`src/rtl/clock_pkg.sv`:
```
// rtl/clock_pkg.sv - shared BCD types, limits and conversion helpers for the time counter
//
// Purpose : types and helpers used by bcd_time_counter and bcd_mod_counter.
// Contents: bcd2_t (two BCD digits {tens, units}), SEC_MAX/MIN_MAX/HOUR_MAX,
//           bin_to_bcd2 (elaboration-time conversion of reset values),
//           hour24_to_12 (24h BCD hour -> {pm, 12h BCD hour}).
package clock_pkg;

  typedef logic [7:0] bcd2_t;

  localparam bcd2_t SEC_MAX  = 8'h59;
  localparam bcd2_t MIN_MAX  = 8'h59;
  localparam bcd2_t HOUR_MAX = 8'h23;

  // Binary 0..99 to two BCD digits.
  function automatic bcd2_t bin_to_bcd2(input int unsigned v);
    int unsigned t;
    int unsigned u;
    t = v / 10;
    u = v % 10;
    return {t[3:0], u[3:0]};
  endfunction

  // Returns {pm, hour} where hour is the 12-hour BCD form (01..12).
  function automatic logic [8:0] hour24_to_12(input bcd2_t h);
    logic [4:0] hb;
    logic [4:0] h12;
    logic       pm_f;
    logic [3:0] t;
    logic [3:0] u;
    hb   = 5'(h[7:4]) * 5'd10 + 5'(h[3:0]);
    pm_f = (hb >= 5'd12);
    if (hb == 5'd0)
      h12 = 5'd12;
    else if (hb > 5'd12)
      h12 = hb - 5'd12;
    else
      h12 = hb;
    t = (h12 >= 5'd10) ? 4'd1 : 4'd0;
    u = 4'(h12 - ((h12 >= 5'd10) ? 5'd10 : 5'd0));
    return {pm_f, t, u};
  endfunction

endpackage

```
`src/rtl/bcd_mod_counter.sv`:
```
// rtl/bcd_mod_counter.sv - two-digit BCD modulo counter (00..MAX) with load and carry
//
// Purpose : one time field (seconds, minutes or hours) counted directly in BCD.
// Ports   : clk, rst_n (async active-low)
//           load     - synchronous load of load_val (wins over inc)
//           load_val - value loaded when load = 1
//           inc      - advance by one, wrapping MAX -> 00
//           value    - current BCD value
//           carry    - combinational; inc asserted while value == MAX
module bcd_mod_counter
  import clock_pkg::*;
#(
  parameter bcd2_t MAX       = 8'h59,
  parameter bcd2_t RESET_VAL = 8'h00
) (
  input  logic  clk,
  input  logic  rst_n,
  input  logic  load,
  input  bcd2_t load_val,
  input  logic  inc,
  output bcd2_t value,
  output logic  carry
);

  assign carry = inc && (value == MAX);

  always_ff @(posedge clk or negedge rst_n) begin
    if (!rst_n) begin
      value <= RESET_VAL;
    end else if (load) begin
      value <= load_val;
    end else if (inc) begin
      if (value == MAX)
        value <= 8'h00;
      else if (value[3:0] == 4'd9)
        value <= {value[7:4] + 4'd1, 4'd0};
      else
        value <= {value[7:4], value[3:0] + 4'd1};
    end
  end

endmodule

```
`src/rtl/bcd_time_counter.sv`:
```
// rtl/bcd_time_counter.sv - 1 Hz prescaler and BCD HH:MM:SS clock with 12/24h display
//
// Purpose : divides clk to a 1 Hz tick, keeps 24h BCD time, drives a 7-segment mux.
// Ports   : clk, rst_n (async active-low), en (run enable), mode_12h (display mode)
//           hour_inc / min_inc / sec_clr - single-cycle set pulses
//           hour_bcd - displayed hour (24h or 12h), pm - hour >= 12
//           min_bcd, sec_bcd - BCD minute/second
//           dp_led - high during the first half of each second
//           sec_tick - one-cycle pulse aligned with each new seconds value
module bcd_time_counter
  import clock_pkg::*;
#(
  parameter int TICKS_PER_SEC = 50_000_000,
  parameter int RESET_HOUR    = 0,
  parameter int RESET_MIN     = 0
) (
  input  logic       clk,
  input  logic       rst_n,
  input  logic       en,
  input  logic       mode_12h,
  input  logic       hour_inc,
  input  logic       min_inc,
  input  logic       sec_clr,
  output logic [7:0] hour_bcd,
  output logic [7:0] min_bcd,
  output logic [7:0] sec_bcd,
  output logic       pm,
  output logic       dp_led,
  output logic       sec_tick
);

  localparam int              PW             = $clog2(TICKS_PER_SEC);
  localparam logic [PW-1:0]   PRE_LAST       = PW'(TICKS_PER_SEC - 1);
  localparam logic [PW-1:0]   PRE_HALF       = PW'(TICKS_PER_SEC / 2);
  localparam bcd2_t           RESET_HOUR_BCD = bin_to_bcd2(RESET_HOUR);
  localparam bcd2_t           RESET_MIN_BCD  = bin_to_bcd2(RESET_MIN);
  localparam logic            RESET_PM       = (RESET_HOUR >= 12);

  logic [PW-1:0] presc;
  logic [PW-1:0] presc_next;
  logic          term;
  logic          set_any;
  logic          tick;
  logic          sec_clear;
  bcd2_t         sec_val;
  bcd2_t         min_val;
  bcd2_t         hour_val;
  logic          sec_carry;
  logic          min_carry;
  logic          hour_carry_unused;
  logic [8:0]    hour_disp12;

  // Any set pulse swallows a coinciding tick; the prescaler still wraps.
  always_comb begin
    term       = en && (presc == PRE_LAST);
    set_any    = hour_inc | min_inc | sec_clr;
    tick       = term && !set_any;
    sec_clear  = min_inc | sec_clr;
    presc_next = presc;
    if (sec_clear)
      presc_next = '0;
    else if (en)
      presc_next = term ? '0 : presc + PW'(1);
  end

  bcd_mod_counter #(.MAX(SEC_MAX), .RESET_VAL(8'h00)) u_sec (
    .clk      (clk),
    .rst_n    (rst_n),
    .load     (sec_clear),
    .load_val (8'h00),
    .inc      (tick),
    .value    (sec_val),
    .carry    (sec_carry)
  );

  // sec_carry only fires on a real tick, so it never coincides with min_inc.
  bcd_mod_counter #(.MAX(MIN_MAX), .RESET_VAL(RESET_MIN_BCD)) u_min (
    .clk      (clk),
    .rst_n    (rst_n),
    .load     (1'b0),
    .load_val (8'h00),
    .inc      (min_inc | sec_carry),
    .value    (min_val),
    .carry    (min_carry)
  );

  // A user minute step wrapping 59 -> 00 must not carry into the hour.
  bcd_mod_counter #(.MAX(HOUR_MAX), .RESET_VAL(RESET_HOUR_BCD)) u_hour (
    .clk      (clk),
    .rst_n    (rst_n),
    .load     (1'b0),
    .load_val (8'h00),
    .inc      (hour_inc | (min_carry & ~min_inc)),
    .value    (hour_val),
    .carry    (hour_carry_unused)
  );

  assign hour_disp12 = hour24_to_12(hour_val);
  assign sec_bcd     = sec_val;
  assign min_bcd     = min_val;

  // dp_led is driven from the next prescaler value so it always matches
  // the prescaler register it is shown alongside.
  always_ff @(posedge clk or negedge rst_n) begin
    if (!rst_n) begin
      presc    <= '0;
      sec_tick <= 1'b0;
      dp_led   <= 1'b1;
      hour_bcd <= RESET_HOUR_BCD;
      pm       <= RESET_PM;
    end else begin
      presc    <= presc_next;
      sec_tick <= tick;
      dp_led   <= (presc_next < PRE_HALF);
      pm       <= hour_disp12[8];
      hour_bcd <= mode_12h ? hour_disp12[7:0] : hour_val;
    end
  end

endmodule
```
`config.mk`:
```
export PLATFORM = ihp-sg13g2
export DESIGN_NAME = bcd_time_counter
export DESIGN_NICKNAME = d
export VERILOG_FILES = /design/src/rtl/clock_pkg.sv /design/src/rtl/bcd_mod_counter.sv /design/src/rtl/bcd_time_counter.sv
export SDC_FILE = /design/constraint.sdc
export NUM_CORES = 1
export LEC_CHECK = 0
export BUFFER_PORTS_ARGS = -buffer_cell sg13g2_buf_2
export CELL_PAD_IN_SITES_DETAIL_PLACEMENT = 0
export CELL_PAD_IN_SITES_GLOBAL_PLACEMENT = 1
export CORE_UTILIZATION = 48
export CTS_CLUSTER_SIZE = 6
export DETAILED_ROUTE_END_ITERATION = 10
export PLACE_DENSITY_LB_ADDON = 0.1
export SYNTH_ARGS = -nofsm -noshare
export SYNTH_HDL_FRONTEND = slang
export SYNTH_HIERARCHICAL = 1
export SYNTH_SLANG_ARGS = --single-unit
```
`constraint.sdc`:
```
create_clock -name clk -period 3 [get_ports clk]
set_input_delay 0.3 -clock clk [delete_from_list [all_inputs] [get_ports clk]]
set_output_delay 0.3 -clock clk [all_outputs]
set_load 0.1 [all_outputs]
```
==> summary.md, run 1 <==
| Metric | Value |
|---|---|
| Starting DRC count in detailed routing | `254` |
| Height of the die | `155 µm` |
| Vias in the first global route | `3230` |
| Starting utilization of the core area | `0.492` |
| Slew headroom | `0.849` |
| Area of all placed cells without fillers | `7880 µm²` |
| Iteration count of the initial detailed-routing pass | `4` |
| Cell Area, Placed | `7460 µm²` |
| Required time worst endpoint | `3.19 ns` |
| Die Wd | `155 µm` |
| Taps Inserted | `0` |
| Final period utilization | `0.928` |
| Pins over their fanout limit | `1` |
| Final-report max-slew violation count | `0` |
| Class of the most critical setup path | `flop to flop` |
| Transition at the pin with the smallest max-transition slack | `0.380 ns` |
| Area growth syn-to-layout | `14.9%` |
| Clock latency reported for the late side of the worst-skew pair | `0.33 ns` |
| Gp weighted congestion | `0.444` |
| Leading cell type in the layout, fill and taps excluded | `sg13g2_dfrbpq_1` |
| Leading cell types by total area after synthesis | `sg13g2_dfrbpq_1, sg13g2_xnor2_1, sg13g2_nand2_1` |
| Number of vias per cell | `5.94` |
| DP Wirelength | `8.98 mm` |
| Depth of the CTS H-tree | `4` |
| Die outline area | `23900 µm²` |
| Remaining design rule violation count | `0` |
| Commonest cells after routing, fill and taps aside | `sg13g2_dfrbpq_1, sg13g2_nand2_1, sg13g2_nor2_1, sg13g2_o21ai_1, sg13g2_buf_2` |
| Number of port buffers | `33` |
| Synthesized area divided by synthesized cell count | `15.6 µm²` |
| Total gr overflow | `0` |
| # Max-Cap Violations | `0` |
| # clock sinks | `61` |
| Leading area contributor after synthesis | `sg13g2_dfrbpq_1` |
| Layout net count | `545` |
| HP Class | `primary input to flop` |
| Seq/Total Area, Yosys | `0.435` |
| Netlist cell types | `34` |
| Max IR drop VDD | `2.13 mV` |
| Ratio of cells with drive above 1 in the final layout | `0.128` |
| Power per standard cell area | `290 nW/µm²` |
| Setup Skew | `0.00576 ns` |
| Yosys top cell area share | `0.435` |
| Cell leakage power | `411 nW` |
| Number of synthesized register bits | `61` |
| Wire length of the first global-routing pass | `20.1 mm` |
| Count of nets left with antenna violations after detail routing | `0` |
| Wire length per cell | `22.2 µm` |
| Number of buffers inserted by post-CTS setup repair | `0` |
| Type of element launching the critical path | `flop` |
| WP data arrival | `2.97 ns` |
| Critical-path maximum fanout | `8` |
| Total count of hold-check failures in the final report | `0` |
| Non-filler cells in the finished layout | `539` |
| Largest incremental delay on the critical path | `0.26 ns` |
| Clock transition at path regs | `0.03 ns` |
| Min-Delay Path Depth | `2` |
| Hold slack final | `0.129 ns` |
| Library cell used as clock root buffer | `sg13g2_buf_4` |
| CTS tree | `built` |
| Max clock buf depth | `2` |
| Final setup vio count | `0` |
| Endpoint class of the critical path | `flop` |
| Violated checks | `max-fanout violations` |
| Ant. Diodes | `0` |
| Maximum number of pins on one net before global-route repair | `17` |
| Worst R2R Path Depth | `16` |
| Final standard cell utilization of the core | `0.565` |
| Maximum operating frequency | `0.359 GHz` |
| Result of the run | `finished with violations` |
| Post-placement cell count | `519` |
| Row Count | `31` |
| I/O Pins | `34` |
| Total Routing Usage GR | `0.0721` |
| Number of buffers added by the clock tree synthesis step | `17` |
| Final total negative setup slack | `0 ns` |
| Core Area | `13900 µm²` |
| Ordered list of cells on the worst path | `nand4_1 -> nor4_2 -> nand4_1 -> nor3_1 -> nand2_2 -> nor3_2 -> and4_1 -> or2_1 -> nand2_2 -> nor3_2 -> and4_1 -> a21o_1 -> inv_1 -> nor4_2 -> nor3_1 -> a221oi_1` |
| Filler cells | `795` |
| Initial antenna violation count | `0` |
| Cells after synthesis | `441` |
| Total standard cell area after synthesis | `6860 µm²` |
| Post-route minimum period | `2.78 ns` |
| Routed vias | `3201` |
| YS warnings | `6` |
| Total wirelength of the detailed-routed design | `12.0 mm` |
| Setup repair after global routing missed its margin | `no` |
| Worst path slowest cell | `sg13g2_nand4_1` |
==> where the power goes <==
part | internal [mW] | switching (mW)
registers | 1.16 | 0.0336
clock network | 0.404 | 0.236
logic | 0.135 | 0.316
==> state kept, by name, summed over array words and instances, names as in the netlist <==
name / count
dp_led: 1
hour_bcd: 8
pm: 1
presc: 26
sec_tick: 1
u_hour/value: 8
u_min/value: 8
u_sec/value: 8
==> timing repair <==
action	4_1_cts	5_1_grt
resized for setup	0	1
hold buffers	0	0
setup endpoints to repair	0	4
==> per-stage QoR <==
step	total power, mW	setup slack (ns)
global placement	1.66	0.199
detailed placement	1.66	0.135
finish	2.29	0.217
floorplan	1.56	0.225
CTS	2.30	0.215
global route	2.39	0.0116
==> Yosys cell counts, drive strengths merged <==
cell type and n:
a21o 9, a21oi 13, a221oi 9, a22oi 5, and2 7, and3 3, and4 4, buf 14
dfrbpq 61, inv 26, mux2 13, nand2 47, nand2b 28, nand3 18, nand4 14, nor2 43
nor2b 7, nor3 18, nor4 13, o21ai 33, or2 4, or3 5, tielo 1, xnor2 25
xor2 21
==> area by class of cell <==
| type | instances | area [µm²] | share of cell area |
|---|---|---|---|
| multi-input combinational | 339 | 3610 | 0.458 |
| inverter | 26 | 142 | 0.0180 |
| clock inverter | 3 | 16.3 | 0.00207 |
| clock buffer | 17 | 392 | 0.0497 |
| timing repair buffer | 65 | 532 | 0.0674 |
| sequential | 61 | 2990 | 0.379 |
| tie | 28 | 203 | 0.0258 |
==> layer usage <==
metal   global-route usage  wire length, µm  vias up
Metal4                   0              337        0
Metal5                   0                0        -
Metal3               0.100             4580       64
Metal2               0.200             7040     1401
Metal1                   -                -     1736
==> worst max-delay path: cells and delay by family (launching register included) <==
| family | cells | cell delay, ns |
|---|---|---|
| AND/OR/NAND/NOR | 13 | 1.97 |
| AO/OA/AOI/OAI | 2 | 0.33 |
| flip-flops | 1 | 0.24 |
| buffers and inverters | 1 | 0.10 |
==> cell families after synthesis <==
group	synth area share
multiplexers	0.0344
buffers and inverters	0.0391
other	0.00106
AND/OR/NAND/NOR	0.288
AO/OA/AOI/OAI	0.104
XOR/XNOR	0.0973
flip-flops	0.435
==> path summary, 6_finish.rpt <==
| kind | start | endpoint | slack (ns) |
|---|---|---|---|
| worst max-delay path | presc[6] | u_hour/value[5] | 0.22 |
| worst min-delay path | mode_12h | hour_bcd[3] | 0.13 |
| worst min register to register | presc[2] | presc[2] | 0.34 |
| max in group asynchronous | rst_n | hour_bcd[1] | 2.05 |
| worst max register to register | presc[6] | u_hour/value[5] | 0.22 |
| min in group asynchronous | rst_n | presc[4] | 0.22 |
(Power assumes the default switching activity.)
==> inputs of run 2 (changes only) <==
- CORE_MARGIN: default -> 25
- RECOVER_POWER: default -> 25
==> run 2 against run 1 <==
  * The flow still finishes with violations (max-fanout violations)
  * Global-route usage is 1.5 points lower
  * Via count is 1.6% lower
  * Clock-buffer cell count stayed put
  * Non-clock buffer count is 1 higher
  * Largest power group unchanged
  * Critical path type unchanged
  * Cell area hardly changed
  * Total power hardly changed
  * Hold slack worse by 0.0017 ns
  * Register-to-register slack better by 0.07 ns
  * Fmax is 2.5% higher
  * Utilization is 0.052 points higher
  * Wire length is 1.6% lower
  * Final cell count is 0.19% higher
  * Largest cell class unchanged
==> summary.md, run 2 (same netlist as run 1, synthesis figures left out) <==
| Metric | Value |
|---|---|
| Result of the run | `finished with violations` |
| Violated checks | `max-fanout violations` |
| HP Class | `primary input to flop` |
| Register with the highest flop count | `presc` |
| Initial antenna violation count | `0` |
| Core Area | `13900 µm²` |
| Starting DRC count in detailed routing | `197` |
| Starting utilization of the core area | `0.492` |
| Vias in the first global route | `3142` |
| I/O Pins | `34` |
| Required time worst endpoint | `3.18 ns` |
| Number of vias per cell | `5.84` |
| Setup ws final | `0.285 ns` |
| Transition at the pin with the smallest max-transition slack | `0.384 ns` |
| Setup Skew | `0.0134 ns` |
| Worst setup timing slack at the placement stage | `0.140 ns` |
| Largest incremental delay on the critical path | `0.22 ns` |
| Worst path slowest cell | `sg13g2_dfrbpq_1` |
| Total wirelength of the detailed-routed design | `11.8 mm` |
| Max clock buf depth | `2` |
| Final setup vio count | `0` |
| Wire length per cell | `21.8 µm` |
| Die outline area | `28800 µm²` |
| Depth of the CTS H-tree | `4` |
| Max FFs per register | `26` |
| Ordered list of cells on the worst path | `nand4_1 -> buf_2 -> nor4_1 -> nand4_1 -> nor3_1 -> nand2_2 -> nor3_2 -> and4_1 -> or2_1 -> nand2_2 -> nor3_2 -> and4_1 -> a21o_1 -> inv_1 -> nor4_2 -> nor3_1 -> a221oi_1` |
| Number of buffers added by the clock tree synthesis step | `17` |
| Endpoint class of the critical path | `flop` |
| Critical-path maximum fanout | `8` |
| Ant. Diodes | `0` |
| Maximum number of pins on one net before global-route repair | `17` |
| # Max-Cap Violations | `0` |
| Max IR drop VDD | `4.11 mV` |
| Commonest cells after routing, fill and taps aside | `sg13g2_dfrbpq_1, sg13g2_nand2_1, sg13g2_nor2_1` |
| Count of nets left with antenna violations after detail routing | `0` |
| Power per standard cell area | `290 nW/µm²` |
| # clock sinks | `61` |
| Area growth syn-to-layout | `15.0%` |
| Total Routing Usage GR | `0.0572` |
| Remaining design rule violation count | `0` |
| Clock transition at path regs | `0.03 ns` |
| Final-report max-slew violation count | `0` |
| Layout net count | `546` |
| Gp weighted congestion | `0.472` |
| Routed vias | `3151` |
| Total count of hold-check failures in the final report | `0` |
| Hold slack final | `0.128 ns` |
| WP data arrival | `2.90 ns` |
| Taps Inserted | `0` |
| Final total negative setup slack | `0 ns` |
| Maximum operating frequency | `0.368 GHz` |
| Height of the die | `170 µm` |
| Total gr overflow | `0` |
| Iteration count of the initial detailed-routing pass | `4` |
| Count of hold buffers inserted by post-cts repair | `0` |
| Cell leakage power | `410 nW` |
| Row Count | `31` |
| Clock latency reported for the late side of the worst-skew pair | `0.33 ns` |
| Final period utilization | `0.905` |
| Ratio of cells with drive above 1 in the final layout | `0.128` |
| Pins over their fanout limit | `1` |
| Setup repair after global routing missed its margin | `no` |
| Class of the most critical setup path | `flop to flop` |
| Leading cell type in the layout, fill and taps excluded | `sg13g2_dfrbpq_1` |
| Wire length of the first global-routing pass | `19.1 mm` |
| Library cell used as clock root buffer | `sg13g2_buf_4` |
| DP Wirelength | `8.91 mm` |
| CTS tree | `built` |
| Die Wd | `170 µm` |
| Number of port buffers | `33` |
| Filler cells | `794` |
| Type of element launching the critical path | `flop` |
| Slew headroom | `0.847` |
| Post-route minimum period | `2.72 ns` |
## run 2: cell type report
type                       instances  area [µm²]  share of cell area
inverter                          26         142              0.0179
multi-input combinational        339        3610               0.458
sequential                        61        2990               0.379
timing repair buffer              66         539              0.0683
tie                               28         203              0.0258
clock inverter                     3        16.3             0.00207
clock buffer                      17         392              0.0497
## run 2: timing repair
item | in CTS | in global routing
gates resized for setup | 0 | 1
setup buffers | 0 | 2
endpoints found under the setup margin | 0 | 1
## run 2: critical path: cells and delay by family (launching register included)
family	cells	cell delay [ns]
and+or+nand+nor	13	1.80
AOI/OAI and AO/OA	2	0.33
DFF	1	0.22
buffers and inverters	2	0.22
## run 2: worst paths after layout
kind	cells after the start	slack, ns	end	startpoint
max in group asynchronous	4	2.00	presc[22]	rst_n
min in group asynchronous	1	0.24	u_sec/value[0]	rst_n
worst max-delay path	17	0.28	u_hour/value[5]	presc[14]
worst max register to register	17	0.28	u_hour/value[5]	presc[14]
worst min register to register	0	0.34	hour_bcd[0]	u_hour/value[0]
worst min-delay path	2	0.13	hour_bcd[3]	mode_12h
## run 2: through the flow
step	util	std cells	instance area [µm²]	power, mW
after floorplan	-	468	7060	1.56
after global placement	0.535	518	7460	1.66
after detailed placement	0.535	518	7460	1.66
after CTS	0.564	538	7870	2.31
after global routing	0.566	540	7890	2.38
final	0.566	540	7890	2.29
## run 2: where the power goes
part | switching [mW] | internal (mW)
logic | 0.318 | 0.134
registers | 0.0343 | 1.16
clock network | 0.233 | 0.404
total | 0.585 | 1.70
## run 2: routing by layer
layer / GRT usage / wire length [µm]
Metal2: 0.154 / 6970
Metal3: 0.0827 / 4570
Metal4: 0 / 228
Metal5: 0 / 0
